### config.mk
export PLATFORM = ihp-sg13g2
export DESIGN_NAME = alu_mp_sequencer
export DESIGN_NICKNAME = d
export VERILOG_FILES = /design/src/rtl/alu_pkg.sv /design/src/rtl/alu_mp_op_decode.sv /design/src/rtl/alu_mp_sequencer.sv
export SDC_FILE = /design/constraint.sdc
export NUM_CORES = 1
export LEC_CHECK = 0
export ABC_AREA = 1
export BUFFER_PORTS_ARGS = -buffer_cell sg13g2_buf_1
export CELL_PAD_IN_SITES_DETAIL_PLACEMENT = 1
export CELL_PAD_IN_SITES_GLOBAL_PLACEMENT = 2
export CORE_ASPECT_RATIO = 1.25
export CORE_MARGIN = 22
export CORE_UTILIZATION = 36
export CTS_BUF_LIST = sg13g2_buf_8
export DETAILED_ROUTE_END_ITERATION = 8
export GPL_TIMING_DRIVEN = 0
export PLACE_DENSITY_LB_ADDON = 0.1
export SYNTH_ARGS = -nofsm -noshare
export SYNTH_HDL_FRONTEND = slang
export SYNTH_SLANG_ARGS = --single-unit
### constraint.sdc
create_clock -name clk -period 3.5 [get_ports clk]
set_clock_uncertainty 0.05 [all_clocks]
set_input_delay 0.525 -clock clk [delete_from_list [all_inputs] [get_ports clk]]
set_output_delay 0.525 -clock clk [all_outputs]
set_load 0.02 [all_outputs]
### src/rtl/alu_pkg.sv
// Shared ALU encodings, flag positions, request opcodes and sequencer states.
// Pure declarations; no logic lives here.
package alu_pkg;

  localparam logic [3:0] ALU_HOLD = 4'd0;
  localparam logic [3:0] ALU_CMP  = 4'd2;
  localparam logic [3:0] ALU_ADD  = 4'd6;
  localparam logic [3:0] ALU_ADC  = 4'd7;
  localparam logic [3:0] ALU_SUB  = 4'd8;
  localparam logic [3:0] ALU_SBB  = 4'd9;
  localparam logic [3:0] ALU_AND  = 4'd11;
  localparam logic [3:0] ALU_OR   = 4'd12;
  localparam logic [3:0] ALU_XOR  = 4'd13;
  localparam logic [3:0] ALU_CLRF = 4'd15;

  localparam int FLAG_Z = 7;
  localparam int FLAG_S = 6;
  localparam int FLAG_C = 5;
  localparam int FLAG_V = 4;

  typedef enum logic [2:0] {
    OP_ADD = 3'd0,
    OP_SUB = 3'd1,
    OP_CMP = 3'd2,
    OP_AND = 3'd3,
    OP_OR  = 3'd4,
    OP_XOR = 3'd5
  } req_op_e;

  typedef enum logic [1:0] {
    ST_IDLE = 2'd0,
    ST_EXEC = 2'd1,
    ST_RESP = 2'd2,
    ST_CLR  = 2'd3
  } state_e;

endpackage

### src/rtl/alu_mp_op_decode.sv
// Maps a request opcode and word position to the ALU mode; flags opcodes 6-7 as illegal.
// Purely combinational.
module alu_mp_op_decode
  import alu_pkg::*;
(
  input  logic [2:0] op,
  input  logic       first_word,
  output logic [3:0] mode,
  output logic       illegal
);

  always_comb begin
    mode    = ALU_HOLD;
    illegal = 1'b0;
    case (op)
      OP_ADD:         mode = first_word ? ALU_ADD : ALU_ADC;
      OP_SUB, OP_CMP: mode = first_word ? ALU_SUB : ALU_SBB;
      OP_AND:         mode = ALU_AND;
      OP_OR:          mode = ALU_OR;
      OP_XOR:         mode = ALU_XOR;
      default:        illegal = 1'b1;
    endcase
  end

endmodule

### src/rtl/alu_mp_sequencer.sv
// Multi-precision sequencer: issues one wide op to the 8-bit ALU a word per cycle, LSW first.
// ALU_MP_SEQ_CLEAR_FLAGS_EN adds a one-cycle CLR state (alu_mode=15) before word 0.
module alu_mp_sequencer
  import alu_pkg::*;
#(
  parameter int WORD_SIZE = 8,
  parameter int NUM_WORDS = 4,
  parameter int IDX_W     = $clog2(NUM_WORDS)
) (
  input  logic                           clk,
  input  logic                           rst,
  input  logic                           req_valid,
  output logic                           req_ready,
  input  logic [2:0]                     req_op,
  input  logic [NUM_WORDS*WORD_SIZE-1:0] req_a,
  input  logic [NUM_WORDS*WORD_SIZE-1:0] req_b,
  output logic                           rsp_valid,
  input  logic                           rsp_ready,
  output logic [NUM_WORDS*WORD_SIZE-1:0] rsp_result,
  output logic [3:0]                     rsp_flags,
  output logic                           rsp_err,
  output logic [WORD_SIZE-1:0]           alu_a,
  output logic [WORD_SIZE-1:0]           alu_b,
  output logic [3:0]                     alu_mode,
  input  logic [WORD_SIZE-1:0]           alu_c,
  input  logic [7:0]                     alu_flags
);

  localparam int WIDE = NUM_WORDS * WORD_SIZE;
  localparam logic [IDX_W-1:0] LAST_IDX = IDX_W'(NUM_WORDS - 1);

  state_e          state_q, state_d;
  logic [2:0]      op_q, op_d;
  logic [WIDE-1:0] a_q, a_d, b_q, b_d, res_q, res_d;
  logic [IDX_W-1:0] idx_q, idx_d;
  logic            c_q, c_d, v_q, v_d, err_q, err_d;

  logic       in_exec, in_resp, accept, logical_op;
  logic [2:0] dec_op;
  logic [3:0] dec_mode;
  logic       dec_illegal;
  logic       unused_alu_flags;

  assign unused_alu_flags = ^{alu_flags[FLAG_Z], alu_flags[FLAG_S], alu_flags[3:0]};

  // In IDLE the decoder screens the incoming opcode; otherwise it drives the latched one.
  assign dec_op = (state_q == ST_IDLE) ? req_op : op_q;

  alu_mp_op_decode u_decode (
    .op         (dec_op),
    .first_word (idx_q == '0),
    .mode       (dec_mode),
    .illegal    (dec_illegal)
  );

  assign in_exec    = (state_q == ST_EXEC);
  assign in_resp    = (state_q == ST_RESP);
  assign req_ready  = (state_q == ST_IDLE) && !rst;
  assign accept     = req_valid && req_ready;
  assign logical_op = (op_q == OP_AND) || (op_q == OP_OR) || (op_q == OP_XOR);

  always_comb begin
    state_d = state_q;
    op_d    = op_q;
    a_d     = a_q;
    b_d     = b_q;
    res_d   = res_q;
    idx_d   = idx_q;
    c_d     = c_q;
    v_d     = v_q;
    err_d   = err_q;
    case (state_q)
      ST_IDLE: begin
        if (accept) begin
          op_d  = req_op;
          a_d   = req_a;
          b_d   = req_b;
          res_d = '0;
          idx_d = '0;
          c_d   = 1'b0;
          v_d   = 1'b0;
          err_d = dec_illegal;
`ifdef ALU_MP_SEQ_CLEAR_FLAGS_EN
          state_d = dec_illegal ? ST_RESP : ST_CLR;
`else
          state_d = dec_illegal ? ST_RESP : ST_EXEC;
`endif
        end
      end
`ifdef ALU_MP_SEQ_CLEAR_FLAGS_EN
      ST_CLR: state_d = ST_EXEC;
`endif
      ST_EXEC: begin
        res_d[int'(idx_q)*WORD_SIZE +: WORD_SIZE] = alu_c;
        c_d = alu_flags[FLAG_C];
        v_d = alu_flags[FLAG_V];
        if (idx_q == LAST_IDX) begin
          idx_d   = '0;
          state_d = ST_RESP;
        end else begin
          idx_d = idx_q + 1'b1;
        end
      end
      ST_RESP: begin
        if (rsp_ready) state_d = ST_IDLE;
      end
      default: state_d = ST_IDLE;
    endcase
  end

  always_ff @(posedge clk or posedge rst) begin
    if (rst) begin
      state_q <= ST_IDLE;
      op_q    <= '0;
      a_q     <= '0;
      b_q     <= '0;
      res_q   <= '0;
      idx_q   <= '0;
      c_q     <= 1'b0;
      v_q     <= 1'b0;
      err_q   <= 1'b0;
    end else begin
      state_q <= state_d;
      op_q    <= op_d;
      a_q     <= a_d;
      b_q     <= b_d;
      res_q   <= res_d;
      idx_q   <= idx_d;
      c_q     <= c_d;
      v_q     <= v_d;
      err_q   <= err_d;
    end
  end

  assign alu_a = in_exec ? a_q[int'(idx_q)*WORD_SIZE +: WORD_SIZE] : '0;
  assign alu_b = in_exec ? b_q[int'(idx_q)*WORD_SIZE +: WORD_SIZE] : '0;

  always_comb begin
    alu_mode = ALU_HOLD;
    if (in_exec) alu_mode = dec_mode;
`ifdef ALU_MP_SEQ_CLEAR_FLAGS_EN
    if (state_q == ST_CLR) alu_mode = ALU_CLRF;
`endif
  end

  // res_q holds the A-B difference for CMP, so Z/S come from it while A is returned.
  assign rsp_valid  = in_resp;
  assign rsp_err    = in_resp && err_q;
  assign rsp_result = !in_resp ? '0 : (op_q == OP_CMP) ? a_q : res_q;

  always_comb begin
    rsp_flags = 4'b0000;
    if (in_resp) begin
      if (err_q) rsp_flags = 4'b1000;
      else       rsp_flags = {(res_q == '0), res_q[WIDE-1],
                              c_q && !logical_op, v_q && !logical_op};
    end
  end

endmodule

Yosys cells after proc, flatten, opt, wreduce, memory -nomap -nowiden:

Cells that the tools add are included.

* output and inout port bits: 59
* register bits after elaboration: 106
* input bits: 87
* logic and storage cells: 75

* shift-type cells: 4
* muxes and demuxes: 26
* add/sub/neg operators: 2
* reductions and logical operators: 19
* eq/ne operators: 15

Operators with widths (count)
* 32-bit two-way mux: 3
* 32-bit one-hot mux with 2 select lines: 1
* 32-bit by 6-bit variable part select with 8-bit output: 2
* 5-bit negator with 33-bit output: 1
* 8-bit by 33-bit variable shift with 32-bit output (first input constant): 1
* 8-bit by 33-bit variable part select with 32-bit output: 1
* 32-bit bitwise mux: 1
* 32-bit logical NOT: 1
* 4-bit one-hot mux with 5 select lines: 1
* 8-bit two-way mux: 2
* 3-bit by 2-bit == test with 1-bit output (second input constant): 4
* 3-bit == test (second input constant): 4
* 2-bit two-way mux: 6
* 4-bit two-way mux: 3
* 2-bit one-hot mux with 3 select lines: 1
* 6-bit OR reduction: 1
* 1-bit logical AND: 5
* 2-bit == test (second input constant): 2
* 2-bit logical NOT: 2
* 1-bit two-way mux: 4
* 2-bit != test (second input constant): 2
* 1-bit one-hot mux with 2 select lines: 2
* 2-bit one-hot mux with 2 select lines: 1
* 2-bit AND reduction: 2
* 11 further kinds: 13

Logic depth before layout (Yosys ltp):

Gate-level depths: netlist (run 1).

* depth after elaboration: 7
* gate-level depth with buffers: 8
* mapped depth without buffers: 8

Cells and area by module:

A second synthesis (run 1) with hierarchy kept.

* cell total of the unflattened synthesis: 567
* area, all modules: 9865.5 um^2

By module, submodules not included
* alu_mp_sequencer: times used 1, area an instance 9760.2 um^2, cells each 554, sequential area each 5192.8 um^2
* alu_mp_op_decode: times used 1, area an instance 105.2 um^2, cells each 13, sequential area each 0.0 um^2

Worst setup path before layout (run 1):

OpenSTA, ideal clock, no wires.

* path kind: input port to flip-flop
* start: input port rst
* end: register b_q[0]
* data required time: 3.332 ns
* stages: 5
* arrival: 2.781 ns
* path buffers: 2
* path slack: 0.551 ns
* library setup time: 0.118 ns
* path through: inv_1 -> nand3_1 -> buf_4 -> buf_1 -> mux2_1

* cells in the longest elaborated chain, start to end: 4

Ends and longest elaborated chain
* start, declared: RTL line alu_mp_sequencer.sv:11 `input logic rst,`
* 1-bit logical NOT (no line)
* 1-bit logical AND: RTL line alu_mp_sequencer.sv:58 `assign req_ready = (state_q == ST_IDLE) && !rst;`
* 1-bit logical AND: RTL line alu_mp_sequencer.sv:59 `assign accept = req_valid && req_ready;`
* 2-bit AND reduction (no line)
* end signal, assigned: RTL line alu_mp_sequencer.sv:116 `b_q <= '0;`
* end signal, assigned: RTL line alu_mp_sequencer.sv:126 `b_q <= b_d;`
* end, declared: RTL line alu_mp_sequencer.sv:34 `logic [WIDE-1:0] a_q, a_d, b_q, b_d, res_q, res_d;`

No other way between the ends.
A chain may end at the register's enable or synchronous reset.

Final worst setup path (run 1):

* start: register idx_q[0]
* end: output port alu_a[6]

* cells in the longest elaborated chain, start to end: 2

Ends and longest elaborated chain
* start, declared: RTL line alu_mp_sequencer.sv:35 `logic [IDX_W-1:0] idx_q, idx_d;`
* start signal, assigned: RTL line alu_mp_sequencer.sv:128 `idx_q <= idx_d;`
* 32-bit by 6-bit variable part select with 8-bit output: RTL line alu_mp_sequencer.sv:135 `assign alu_a = in_exec ? a_q[int'(idx_q)*WORD_SIZE +: WORD_SIZE] : '0;`
* 8-bit two-way mux: RTL line alu_mp_sequencer.sv:135
* end, declared: RTL line alu_mp_sequencer.sv:22 `output logic [WORD_SIZE-1:0] alu_a,`

No other way between the ends.

==> impl_metrics.json, run 1 <==
{
  "outcome": "complete, but fails checks",
  "violations": "fanout limit",
  "net_count_of_the_finished_layout": 863,
  "taps": 0,
  "cts.sinks": 106,
  "fp.dieH_um": 226,
  "cts_hold_buffers": 0,
  "synth-warning-count": 1,
  "mappedNetlistNets": 653,
  "floorplan_core_area_um2": 25800,
  "cp.arrival_ns": 1.79,
  "antenna_found_initial": 0,
  "via_per_inst": 6.14,
  "avgRoutedWirePerCell_um": 36.5,
  "design.die.area_um2": 42800,
  "critical_path.endpoint_type": "output port",
  "dr_total_vias": 4787,
  "final-setup-viol-count": 0,
  "final_cells": 780,
  "grt_setup_unrepaired": "no",
  "drt.antenna.violating_nets": 0,
  "rows": 47,
  "cts-resized-gates": 0,
  "pwr_cell_area_nw_per_um2": 436,
  "dp_cells": 757,
  "grt_overflow_total": 0,
  "final.period_utilization_pct": 67.7,
  "cts.repair_timing.setup_buffer_count": 0,
  "grt_max_degree": 17,
  "timing_worst_setup_path_type": "reg -> out",
  "power_frac_seq_pct": 54.9,
  "p_leak_uw": 0.890,
  "cts.root.buffer_cell": "sg13g2_buf_8",
  "drive_above_1_share_pct": 4.49,
  "power_frac_clock_pct": 13.5,
  "hpwlAfterDp_mm": 24.0,
  "boundaryPins": 146,
  "crit_fanout": 8,
  "cts_buffers": 17,
  "place.port_buffers": 139,
  "synth-seq-cells": 106,
  "net-switching-power_uw": 1560,
  "combined_global_route_utilization_of_all_metal_layers_pct": 9.01,
  "design_area_um2": 11400,
  "timing.critical_path.to": "alu_a[6]",
  "grt_pass1_vias": 5215,
  "chipWidth_um": 190,
  "synth-seq-area-share_pct": 54.5,
  "tritoncts": "built",
  "drt_first_iter_violations": 193,
  "synth.avg_cell_area_um2": 16.8,
  "clock_path_buffers": 2,
  "sw_frac_of_total_pct": 31.4,
  "setup.worst_path.start": "idx_q[0]$_DFFE_PP0P_",
  "number_of_search_and_repair_iterations_in_the_first_detailed_routing_pass": 4,
  "netlist_instances": 566,
  "wirelength_mm": 28.5,
  "antennaDiodeCount": 0,
  "crit-reg2reg-capture": "b_q[10]$_DFFE_PP0P_",
  "gp_congestion": 0.547,
  "worst_ep_required_time_ns": 2.92,
  "max_slew.worst_pin.slew_ns": 0.281,
  "final-max-slew-violation-count": 0,
  "insertion_delay_ns": 0.23,
  "worst-r2r-setup-slack_ns": 1.90,
  "start_util_pct": 36.9,
  "total_power_uw": 4950,
  "hold_crit_path_type": "reg -> reg",
  "worst_setup_path_start_kind": "register",
  "grt_first_pass_wirelength_mm": 41.4,
  "timing.final.crit_period_ns": 2.37,
  "ctsHtreeMaxLevel": 4,
  "totalNegativeSetupSlack_ns": 0,
  "fanout_violations": 1,
  "slew-limit-headroom_pct": 88.8,
  "crit-reg2reg-launch": "state_q[0]$_DFFE_PP0P_",
  "dpl_cell_area_um2": 10900,
  "timing.max_cap.violations": 0,
  "synth_cell_types": 22,
  "post_synth_instance_area_um2": 9530,
  "finalHoldViolCount": 0,
  "max_clock_freq_mhz": 422,
  "syn2layout_area_growth_pct": 19.1,
  "drc": 0,
  "ff2ff_path_depth": 8,
  "worst_ir_drop_vdd_mv": 6.21,
  "comb_power_share_pct": 31.6,
  "intPower_uw": 3390,
  "clk_transition_reported_paths_ns": 0.03
}
## placed cells by master (no fill, tap or decap)
cell type          n
sg13g2_nor2b_1     5
sg13g2_mux2_1     64
sg13g2_dfrbpq_1  106
sg13g2_buf_4       1
sg13g2_nor3_1      3
sg13g2_buf_2      13
sg13g2_inv_2       1
sg13g2_o21ai_1    52
sg13g2_nand3b_1    1
sg13g2_nand2_2     2
sg13g2_nor2_2      1
sg13g2_a21oi_1    53
sg13g2_nor2_1     23
sg13g2_nand3_1     8
sg13g2_nor4_1      2
sg13g2_a22oi_1    32
sg13g2_buf_1     214
sg13g2_inv_1      59
sg13g2_buf_8      17
sg13g2_nand2_1   117
sg13g2_or2_1       1
sg13g2_nand4_1     1
sg13g2_nand2b_1    4
## cell type report
type                    instances  area, um2
clock inverters                 6       32.7
clock buffers                  17        401
repair buffers                191       1390
inverters                      54        296
multi-input cells             369       3750
flip-flops and latches        106       5190
plain buffers                  37        299
fillers                      1840      14500
## logic make-up (layout without fill, tap and decap cells)
family          count (synthesis)  in the layout  share of synthesized area [%]
flops                         106            106                           54.5
simple gates                  168            168                           13.5
compound gates                137            137                           13.6
buf+inv                        91            305                           6.24
mux                            64             64                           12.2
## stage by stage
stage,utilization [%],worst slack (ns),hold slack (ns)
floorplan,-,0.551,0.216
detailed placement,42.3,1.17,0.230
global placement,40.8,-0.362,0.227
global route,43.9,0.947,0.259
finish,43.9,1.13,0.236
CTS,43.9,1.08,0.240
## critical path, stage by stage, from the launching register on
cell,delay (ns)
sg13g2_dfrbpq_1,0.23
sg13g2_nand2_1,0.07
sg13g2_buf_2,0.10
sg13g2_buf_1,0.18
sg13g2_inv_1,0.18
sg13g2_buf_1,0.16
sg13g2_buf_1,0.22
sg13g2_a22oi_1,0.12
sg13g2_a21oi_1,0.14
sg13g2_buf_1,0.16
## Yosys cell counts, drive strengths merged
cell / count / area share [%]
nor4: 2 / 0.23
nand4: 1 / 0.11
a22oi: 32 / 3.6
nand2b: 4 / 0.38
nand2: 119 / 9.1
o21ai: 52 / 4.9
buf: 37 / 3.1
nand3b: 1 / 0.13
dfrbpq: 106 / 54
nor2: 24 / 1.9
a21oi: 53 / 5.0
nor2b: 5 / 0.48
nor3: 3 / 0.29
nand3: 8 / 0.76
mux2: 64 / 12
or2: 1 / 0.095
inv: 54 / 3.1
## power by group through the flow
stage / combinational [uW] / sequential (uW) / clock [uW]
after global placement: 1450 / 2750 / 0
after CTS: 1590 / 2730 / 677
after global routing: 1760 / 2780 / 719
after floorplan: 1030 / 2620 / 0
after detailed placement: 1580 / 2740 / 0
final: 1570 / 2720 / 667
## worst min path at each step
stage,start,cells after the start,slack [ns],endpoint
6_report,res_q[13]$_DFFE_PP0P_,2,0.24,res_q[13]$_DFFE_PP0P_
5_1_grt,res_q[19]$_DFFE_PP0P_,2,0.26,res_q[19]$_DFFE_PP0P_
4_1_cts,res_q[13]$_DFFE_PP0P_,2,0.24,res_q[13]$_DFFE_PP0P_
3_5_place_dp,res_q[13]$_DFFE_PP0P_,2,0.23,res_q[13]$_DFFE_PP0P_
3_3_place_gp,res_q[18]$_DFFE_PP0P_,2,0.23,res_q[18]$_DFFE_PP0P_
2_1_floorplan,res_q[13]$_DFFE_PP0P_,2,0.22,res_q[13]$_DFFE_PP0P_
## per-layer routing
metal,vias to the layer above,wire [um],track usage (%)
Metal5,-,0,0
Metal4,0,838,0.292
Metal3,81,11900,13.3
Metal2,2287,15800,23.7
Metal1,2419,-,-
## sequential cells by signal (all words and copies together) (netlist names)
register,cells
b_q,32
op_q,3
v_q,1
idx_q,2
res_q,32
state_q,2
c_q,1
a_q,32
err_q,1
No activity file was read; power rests on OpenSTA's default activity.
==> run 2: changes to the inputs <==
--- a/config.mk
+++ b/config.mk
@@ -11,7 +11,7 @@
 export CELL_PAD_IN_SITES_GLOBAL_PLACEMENT = 2
 export CORE_ASPECT_RATIO = 1.25
 export CORE_MARGIN = 22
-export CORE_UTILIZATION = 36
+export CORE_UTILIZATION = 32
 export CTS_BUF_LIST = sg13g2_buf_8
 export DETAILED_ROUTE_END_ITERATION = 8
 export GPL_TIMING_DRIVEN = 0
==> constraint.sdc (replaced) <==
create_clock -name clk -period 1.95 [get_ports clk]
set_clock_uncertainty 0.05 [all_clocks]
set_input_delay 0.2925 -clock clk [delete_from_list [all_inputs] [get_ports clk]]
set_output_delay 0.2925 -clock clk [all_outputs]
set_load 0.02 [all_outputs]
==> impl_metrics.json, run 2 (synthesis gave the netlist of run 1 again) <==
{
  "final-setup-viol-count": 0,
  "clock_path_buffers": 2,
  "worst_ep_required_time_ns": 1.61,
  "place.port_buffers": 139,
  "grt_overflow_total": 0,
  "grt_first_pass_wirelength_mm": 42.1,
  "p_leak_uw": 1.09,
  "tritoncts": "built",
  "wl_metal2_mm": 15.9,
  "rows": 50,
  "crit-reg2reg-launch": "state_q[0]$_DFFE_PP0P_",
  "metal4_length_um": 590,
  "drive_above_1_share_pct": 10.7,
  "via_per_inst": 6.04,
  "ff2ff_path_depth": 8,
  "dpl_cell_area_um2": 10900,
  "layout_common_cells": "sg13g2_buf_1, sg13g2_nand2_1, sg13g2_dfrbpq_1",
  "hpwlAfterDp_mm": 24.3,
  "final-max-slew-violation-count": 0,
  "drt.antenna.violating_nets": 0,
  "cts_buffers": 17,
  "crit-reg2reg-capture": "b_q[16]$_DFFE_PP0P_",
  "place_worst_setup_slack_ns": -0.289,
  "design_area_um2": 11500,
  "chipWidth_um": 198,
  "syn2layout_area_growth_pct": 20.7,
  "design.die.area_um2": 47000,
  "gp_congestion": 0.550,
  "multi_input_area_um2": 3760,
  "timing_worst_setup_path_type": "reg -> out",
  "final.hold.worst_slack_ns": 0.168,
  "ctsHtreeMaxLevel": 4,
  "grt_max_degree": 17,
  "sequential_cell_area_um2": 5200,
  "fin_ws_ns": 0.108,
  "critPathSlowestCell": "sg13g2_dfrbpq_1",
  "critical_path.endpoint_type": "output port",
  "metal3WireLength_mm": 12.7,
  "drt_first_iter_violations": 246,
  "worst_ir_drop_vdd_mv": 25.3,
  "max_slew.worst_pin.slew_ns": 0.274,
  "min_path_cells": 3,
  "antennaDiodeCount": 0,
  "timing.max_cap.violations": 0,
  "timing.final.crit_period_ns": 1.84,
  "max_clock_freq_mhz": 543,
  "number_of_search_and_repair_iterations_in_the_first_detailed_routing_pass": 4,
  "final.period_utilization_pct": 94.5,
  "dp_cells": 758,
  "floorplan_core_area_um2": 29100,
  "wirelength_mm": 29.2,
  "cp.arrival_ns": 1.50,
  "taps": 0,
  "violations": "fanout limit",
  "slowest_delay_ns": 0.22,
  "worst-r2r-setup-slack_ns": 0.32,
  "crit_fanout": 8,
  "hold_crit_path_type": "in -> reg",
  "commonest_non_fill_non_tap_cell_in_the_layout": "sg13g2_buf_1",
  "layout.filler_cells": 2082,
  "fanout_violations": 1,
  "biggestRegsByFlops": "a_q x32, b_q x32, res_q x32",
  "pwr_cell_area_nw_per_um2": 785,
  "cp_cell_sequence": "nor2b_1 -> buf_1 -> buf_2 -> buf_2 -> a22oi_1 -> a21oi_1 -> buf_1",
  "dr_total_vias": 4742,
  "final_cells": 785,
  "fp.dieH_um": 237,
  "drc": 0,
  "start_util_pct": 32.7,
  "outcome": "complete, but fails checks",
  "finalHoldViolCount": 0,
  "clk_transition_reported_paths_ns": 0.04,
  "combined_global_route_utilization_of_all_metal_layers_pct": 8.44,
  "grt_pass1_vias": 5250,
  "boundaryPins": 146,
  "cts_hold_buffers": 0,
  "slew-limit-headroom_pct": 89.1,
  "net_count_of_the_finished_layout": 868,
  "worst_hold_startpoint": "alu_flags[4]",
  "worst_setup_path_start_kind": "register",
  "cts.sinks": 106,
  "insertion_delay_ns": 0.24,
  "timing.hold.worst_endpoint": "v_q$_DFFE_PP0P_",
  "cts.root.buffer_cell": "sg13g2_buf_8",
  "avgRoutedWirePerCell_um": 37.2,
  "antenna_found_initial": 0
}
run 2: cell count changes in the layout (fill, tap and decap cells not counted), sizes merged:
cell	delta
buf	+5
run 2: metrics by stage:
stage	util, %	TNS, ns	power [uW]
6_report	39.5	0	9030
5_1_grt	39.5	-0.00689	9570
4_1_cts	39.1	0	9020
3_5_place_dp	37.5	-16.59	7770
3_3_place_gp	36.2	-54.97	7550
2_1_floorplan	-	0	6540
run 2: worst max path at each step:
stage	start	to	slack (ns)	cells after the start
finish	idx_q[1]$_DFFE_PP0P_	alu_a[4]	0.11	7
global route	state_q[0]$_DFFE_PP0P_	alu_b[4]	-0.003	9
CTS	idx_q[0]$_DFFE_PP0P_	alu_a[1]	0.006	7
detailed placement	rst	state_q[1]$_DFFE_PP0P_	-0.29	13
global placement	rst	state_q[1]$_DFFE_PP0P_	-0.59	8
floorplan	rst	b_q[0]$_DFFE_PP0P_	0.07	5
run 2: cell type report:
cell class	instances	area share (%)
timing repair buffer	197	13.2
sequential	106	45.1
inverter	54	2.62
buffer	36	2.62
multi-input combinational	369	32.7
clock inverter	6	0.284
clock buffer	17	3.48
run 2: timing repair:
item / CTS / global route
gates resized for setup: 17 / 35
setup endpoints to repair: 62 / 73
setup buffers: 0 / 5
cloned: 0 / 0
pin swaps: 0 / 4
run 2: layer usage:
metal / track usage, % / part of all wire [%] / up-vias
Metal5: 0 / 0 / -
Metal4: 0.392 / 2.0 / 0
Metal3: 12.8 / 43 / 55
Metal2: 21.6 / 55 / 2268
Metal1: - / - / 2419
run 2: report_power, final:
group | total, uW | internal, uW | switching (uW)
logic | 2930 | 1170 | 1750
registers | 4900 | 4370 | 530
clock network | 1200 | 646 | 556
run 2: critical path: cells and delay by family (launching register included):
family	cells	cell delay, ns
AND/OR/NAND/NOR	1	0.12
flip-flops	1	0.22
AO/OA/AOI/OAI	2	0.27
buffers and inverters	4	0.65
==> run 3: changes to the inputs <==
--- a/config.mk
+++ b/config.mk
@@ -6,16 +6,17 @@
 export NUM_CORES = 1
 export LEC_CHECK = 0
 export ABC_AREA = 1
-export BUFFER_PORTS_ARGS = -buffer_cell sg13g2_buf_1
 export CELL_PAD_IN_SITES_DETAIL_PLACEMENT = 1
 export CELL_PAD_IN_SITES_GLOBAL_PLACEMENT = 2
 export CORE_ASPECT_RATIO = 1.25
 export CORE_MARGIN = 22
-export CORE_UTILIZATION = 32
+export CORE_UTILIZATION = 37
 export CTS_BUF_LIST = sg13g2_buf_8
 export DETAILED_ROUTE_END_ITERATION = 8
+export DONT_BUFFER_PORTS = 1
 export GPL_TIMING_DRIVEN = 0
 export PLACE_DENSITY_LB_ADDON = 0.1
+export SETUP_SLACK_MARGIN = 0.2
 export SYNTH_ARGS = -nofsm -noshare
 export SYNTH_HDL_FRONTEND = slang
 export SYNTH_SLANG_ARGS = --single-unit
==> constraint.sdc (replaced) <==
create_clock -name clk -period 1.6 [get_ports clk]
set_clock_uncertainty 0.05 [all_clocks]
set_input_delay 0.24 -clock clk [delete_from_list [all_inputs] [get_ports clk]]
set_output_delay 0.24 -clock clk [all_outputs]
set_load 0.02 [all_outputs]
==> impl_metrics.json, run 3 (synthesis gave the netlist of run 1 again) <==
{
  "commonest_non_fill_non_tap_cell_in_the_layout": "sg13g2_dfrbpq_1",
  "layout.filler_cells": 1651,
  "totalNegativeSetupSlack_ns": -0.0321,
  "hpwlAfterDp_mm": 22.9,
  "number_of_search_and_repair_iterations_in_the_first_detailed_routing_pass": 4,
  "slew-limit-headroom_pct": 89.1,
  "combined_global_route_utilization_of_all_metal_layers_pct": 9.41,
  "max_slew.worst_pin.slew_ns": 0.273,
  "violations": "fanout limit, setup timing",
  "drive_above_1_share_pct": 33.1,
  "antenna_found_initial": 0,
  "slowest_delay_ns": 0.19,
  "final-max-slew-violation-count": 0,
  "drc": 0,
  "cp.arrival_ns": 1.69,
  "taps": 0,
  "max_clock_freq_mhz": 616,
  "drt_first_iter_violations": 256,
  "multi_input_area_um2": 4250,
  "final.period_utilization_pct": 101,
  "syn2layout_area_growth_pct": 31.7,
  "crit_top_cell": "sg13g2_buf_1",
  "cts.root.buffer_cell": "sg13g2_buf_8",
  "fin_ws_ns": -0.0233,
  "pwr_cell_area_nw_per_um2": 1020,
  "rows": 47,
  "drt.antenna.violating_nets": 0,
  "start_util_pct": 37.5,
  "tritoncts": "built",
  "critical_path.endpoint_type": "register",
  "cts_buffers": 17,
  "finalHoldViolCount": 0,
  "metal3WireLength_mm": 12.4,
  "cts.sinks": 106,
  "cts_hold_buffers": 0,
  "net_count_of_the_finished_layout": 799,
  "grt_setup_unrepaired": "yes",
  "layout_common_cells": "sg13g2_dfrbpq_1, sg13g2_nand2_1, sg13g2_buf_1",
  "outcome": "complete, but fails checks",
  "worst_ir_drop_vdd_mv": 9.36,
  "place_worst_setup_slack_ns": -0.431,
  "clock_path_buffers": 2,
  "sequential_cell_area_um2": 5210,
  "crit_fanout": 3,
  "timing_worst_setup_path_type": "reg -> reg",
  "antennaDiodeCount": 0,
  "fanout_violations": 1,
  "via_per_inst": 6.51,
  "dr_total_vias": 4660,
  "fin_util_pct": 49.4,
  "cp_cell_sequence": "buf_2 -> nor2_2 -> buf_1 -> buf_1 -> buf_2 -> buf_2 -> buf_2 -> buf_1 -> buf_1 -> buf_1 -> buf_1 -> buf_1 -> buf_1 -> buf_2 -> nand2_2 -> buf_1 -> o21ai_1",
  "avgRoutedWirePerCell_um": 42.0,
  "insertion_delay_ns": 0.24,
  "cp_num_buf_inv": 14,
  "timing.final.crit_period_ns": 1.62,
  "grt_max_degree": 17,
  "grt_overflow_total": 0,
  "wirelength_mm": 30.1,
  "grt_pass1_vias": 4936,
  "worst_setup_path_start_kind": "register",
  "gp_congestion": 0.550,
  "biggestRegsByFlops": "a_q x32, b_q x32, res_q x32",
  "clk_transition_reported_paths_ns": 0.04,
  "worst_ep_required_time_ns": 1.66,
  "p_leak_uw": 0.839,
  "grt_first_pass_wirelength_mm": 42.1,
  "final.hold.worst_slack_ns": 0.0598,
  "topRoutingLayerUsed": "Metal5",
  "place.port_buffers": 0,
  "wl_metal2_mm": 16.3,
  "design.die.area_um2": 41900,
  "floorplan_core_area_um2": 25400,
  "metal4_length_mm": 1.44,
  "hold_crit_path_type": "in -> reg",
  "final-setup-viol-count": 2,
  "critPathSlowestCell": "sg13g2_dfrbpq_2",
  "critical-path-top-delay-family": "buffers and inverters",
  "fp.dieH_um": 223,
  "chipWidth_um": 188,
  "timing.max_cap.violations": 0,
  "ctsHtreeMaxLevel": 4,
  "boundaryPins": 146
}
==> run 3: worst paths after layout <==
kind	depth (start not counted)	to	slack (ns)	start
hold / removal	2	c_q$_DFFE_PP0P_	0.06	alu_flags[5]
hold reg to reg	2	res_q[16]$_DFFE_PP0P_	0.23	res_q[16]$_DFFE_PP0P_
max in group asynchronous	5	b_q[10]$_DFFE_PP0P_	0.60	rst
setup / recovery	17	res_q[30]$_DFFE_PP0P_	-0.02	state_q[1]$_DFFE_PP0P_
setup reg to reg	17	res_q[30]$_DFFE_PP0P_	-0.02	state_q[1]$_DFFE_PP0P_
min in group asynchronous	3	state_q[1]$_DFFE_PP0P_	0.32	rst
==> run 3: layer usage <==
metal,global-route usage (%),vias up
Metal5,0,-
Metal4,0.275,2
Metal3,14.0,105
Metal2,24.6,2260
Metal1,-,2293
==> run 3: worst register-to-register path: cells and delay by family, from the launching register on <==
kind | cells | stage delay, ns
and+or+nand+nor | 2 | 0.16
DFF | 1 | 0.19
AOI/OAI and AO/OA | 1 | 0.07
buffers and inverters | 14 | 1.01
==> run 3: cell type report <==
cell class              count  share of cell area, %
flip-flops and latches    106                   41.5
plain buffers              37                   4.70
multi-input cells         369                   33.8
inverters                  54                   2.86
repair buffers            127                   13.7
clock buffers              17                   3.19
clock inverters             6                  0.260
==> run 3: report_power, final <==
part           internal [uW]  switching [uW]  total [uW]
sequential              5340             667        6010
clock                    787             677        1460
combinational           2590            2720        5320
total                   8720            4070       12800
==> run 3: through the flow <==
step	std cells	instance area (um2)	total power, uW
final	716	12600	12800
after detailed placement	619	9920	9280
after global routing	716	12600	13400
after floorplan	566	9540	7970
after global placement	566	9540	9000
after CTS	691	12000	12300
==> run 3: timing repair <==
action	in CTS	in global routing
setup endpoints to repair	157	128
setup buffers	49	25
hold endpoints to repair	0	0
pin swaps	38	32
resized for setup	219	78
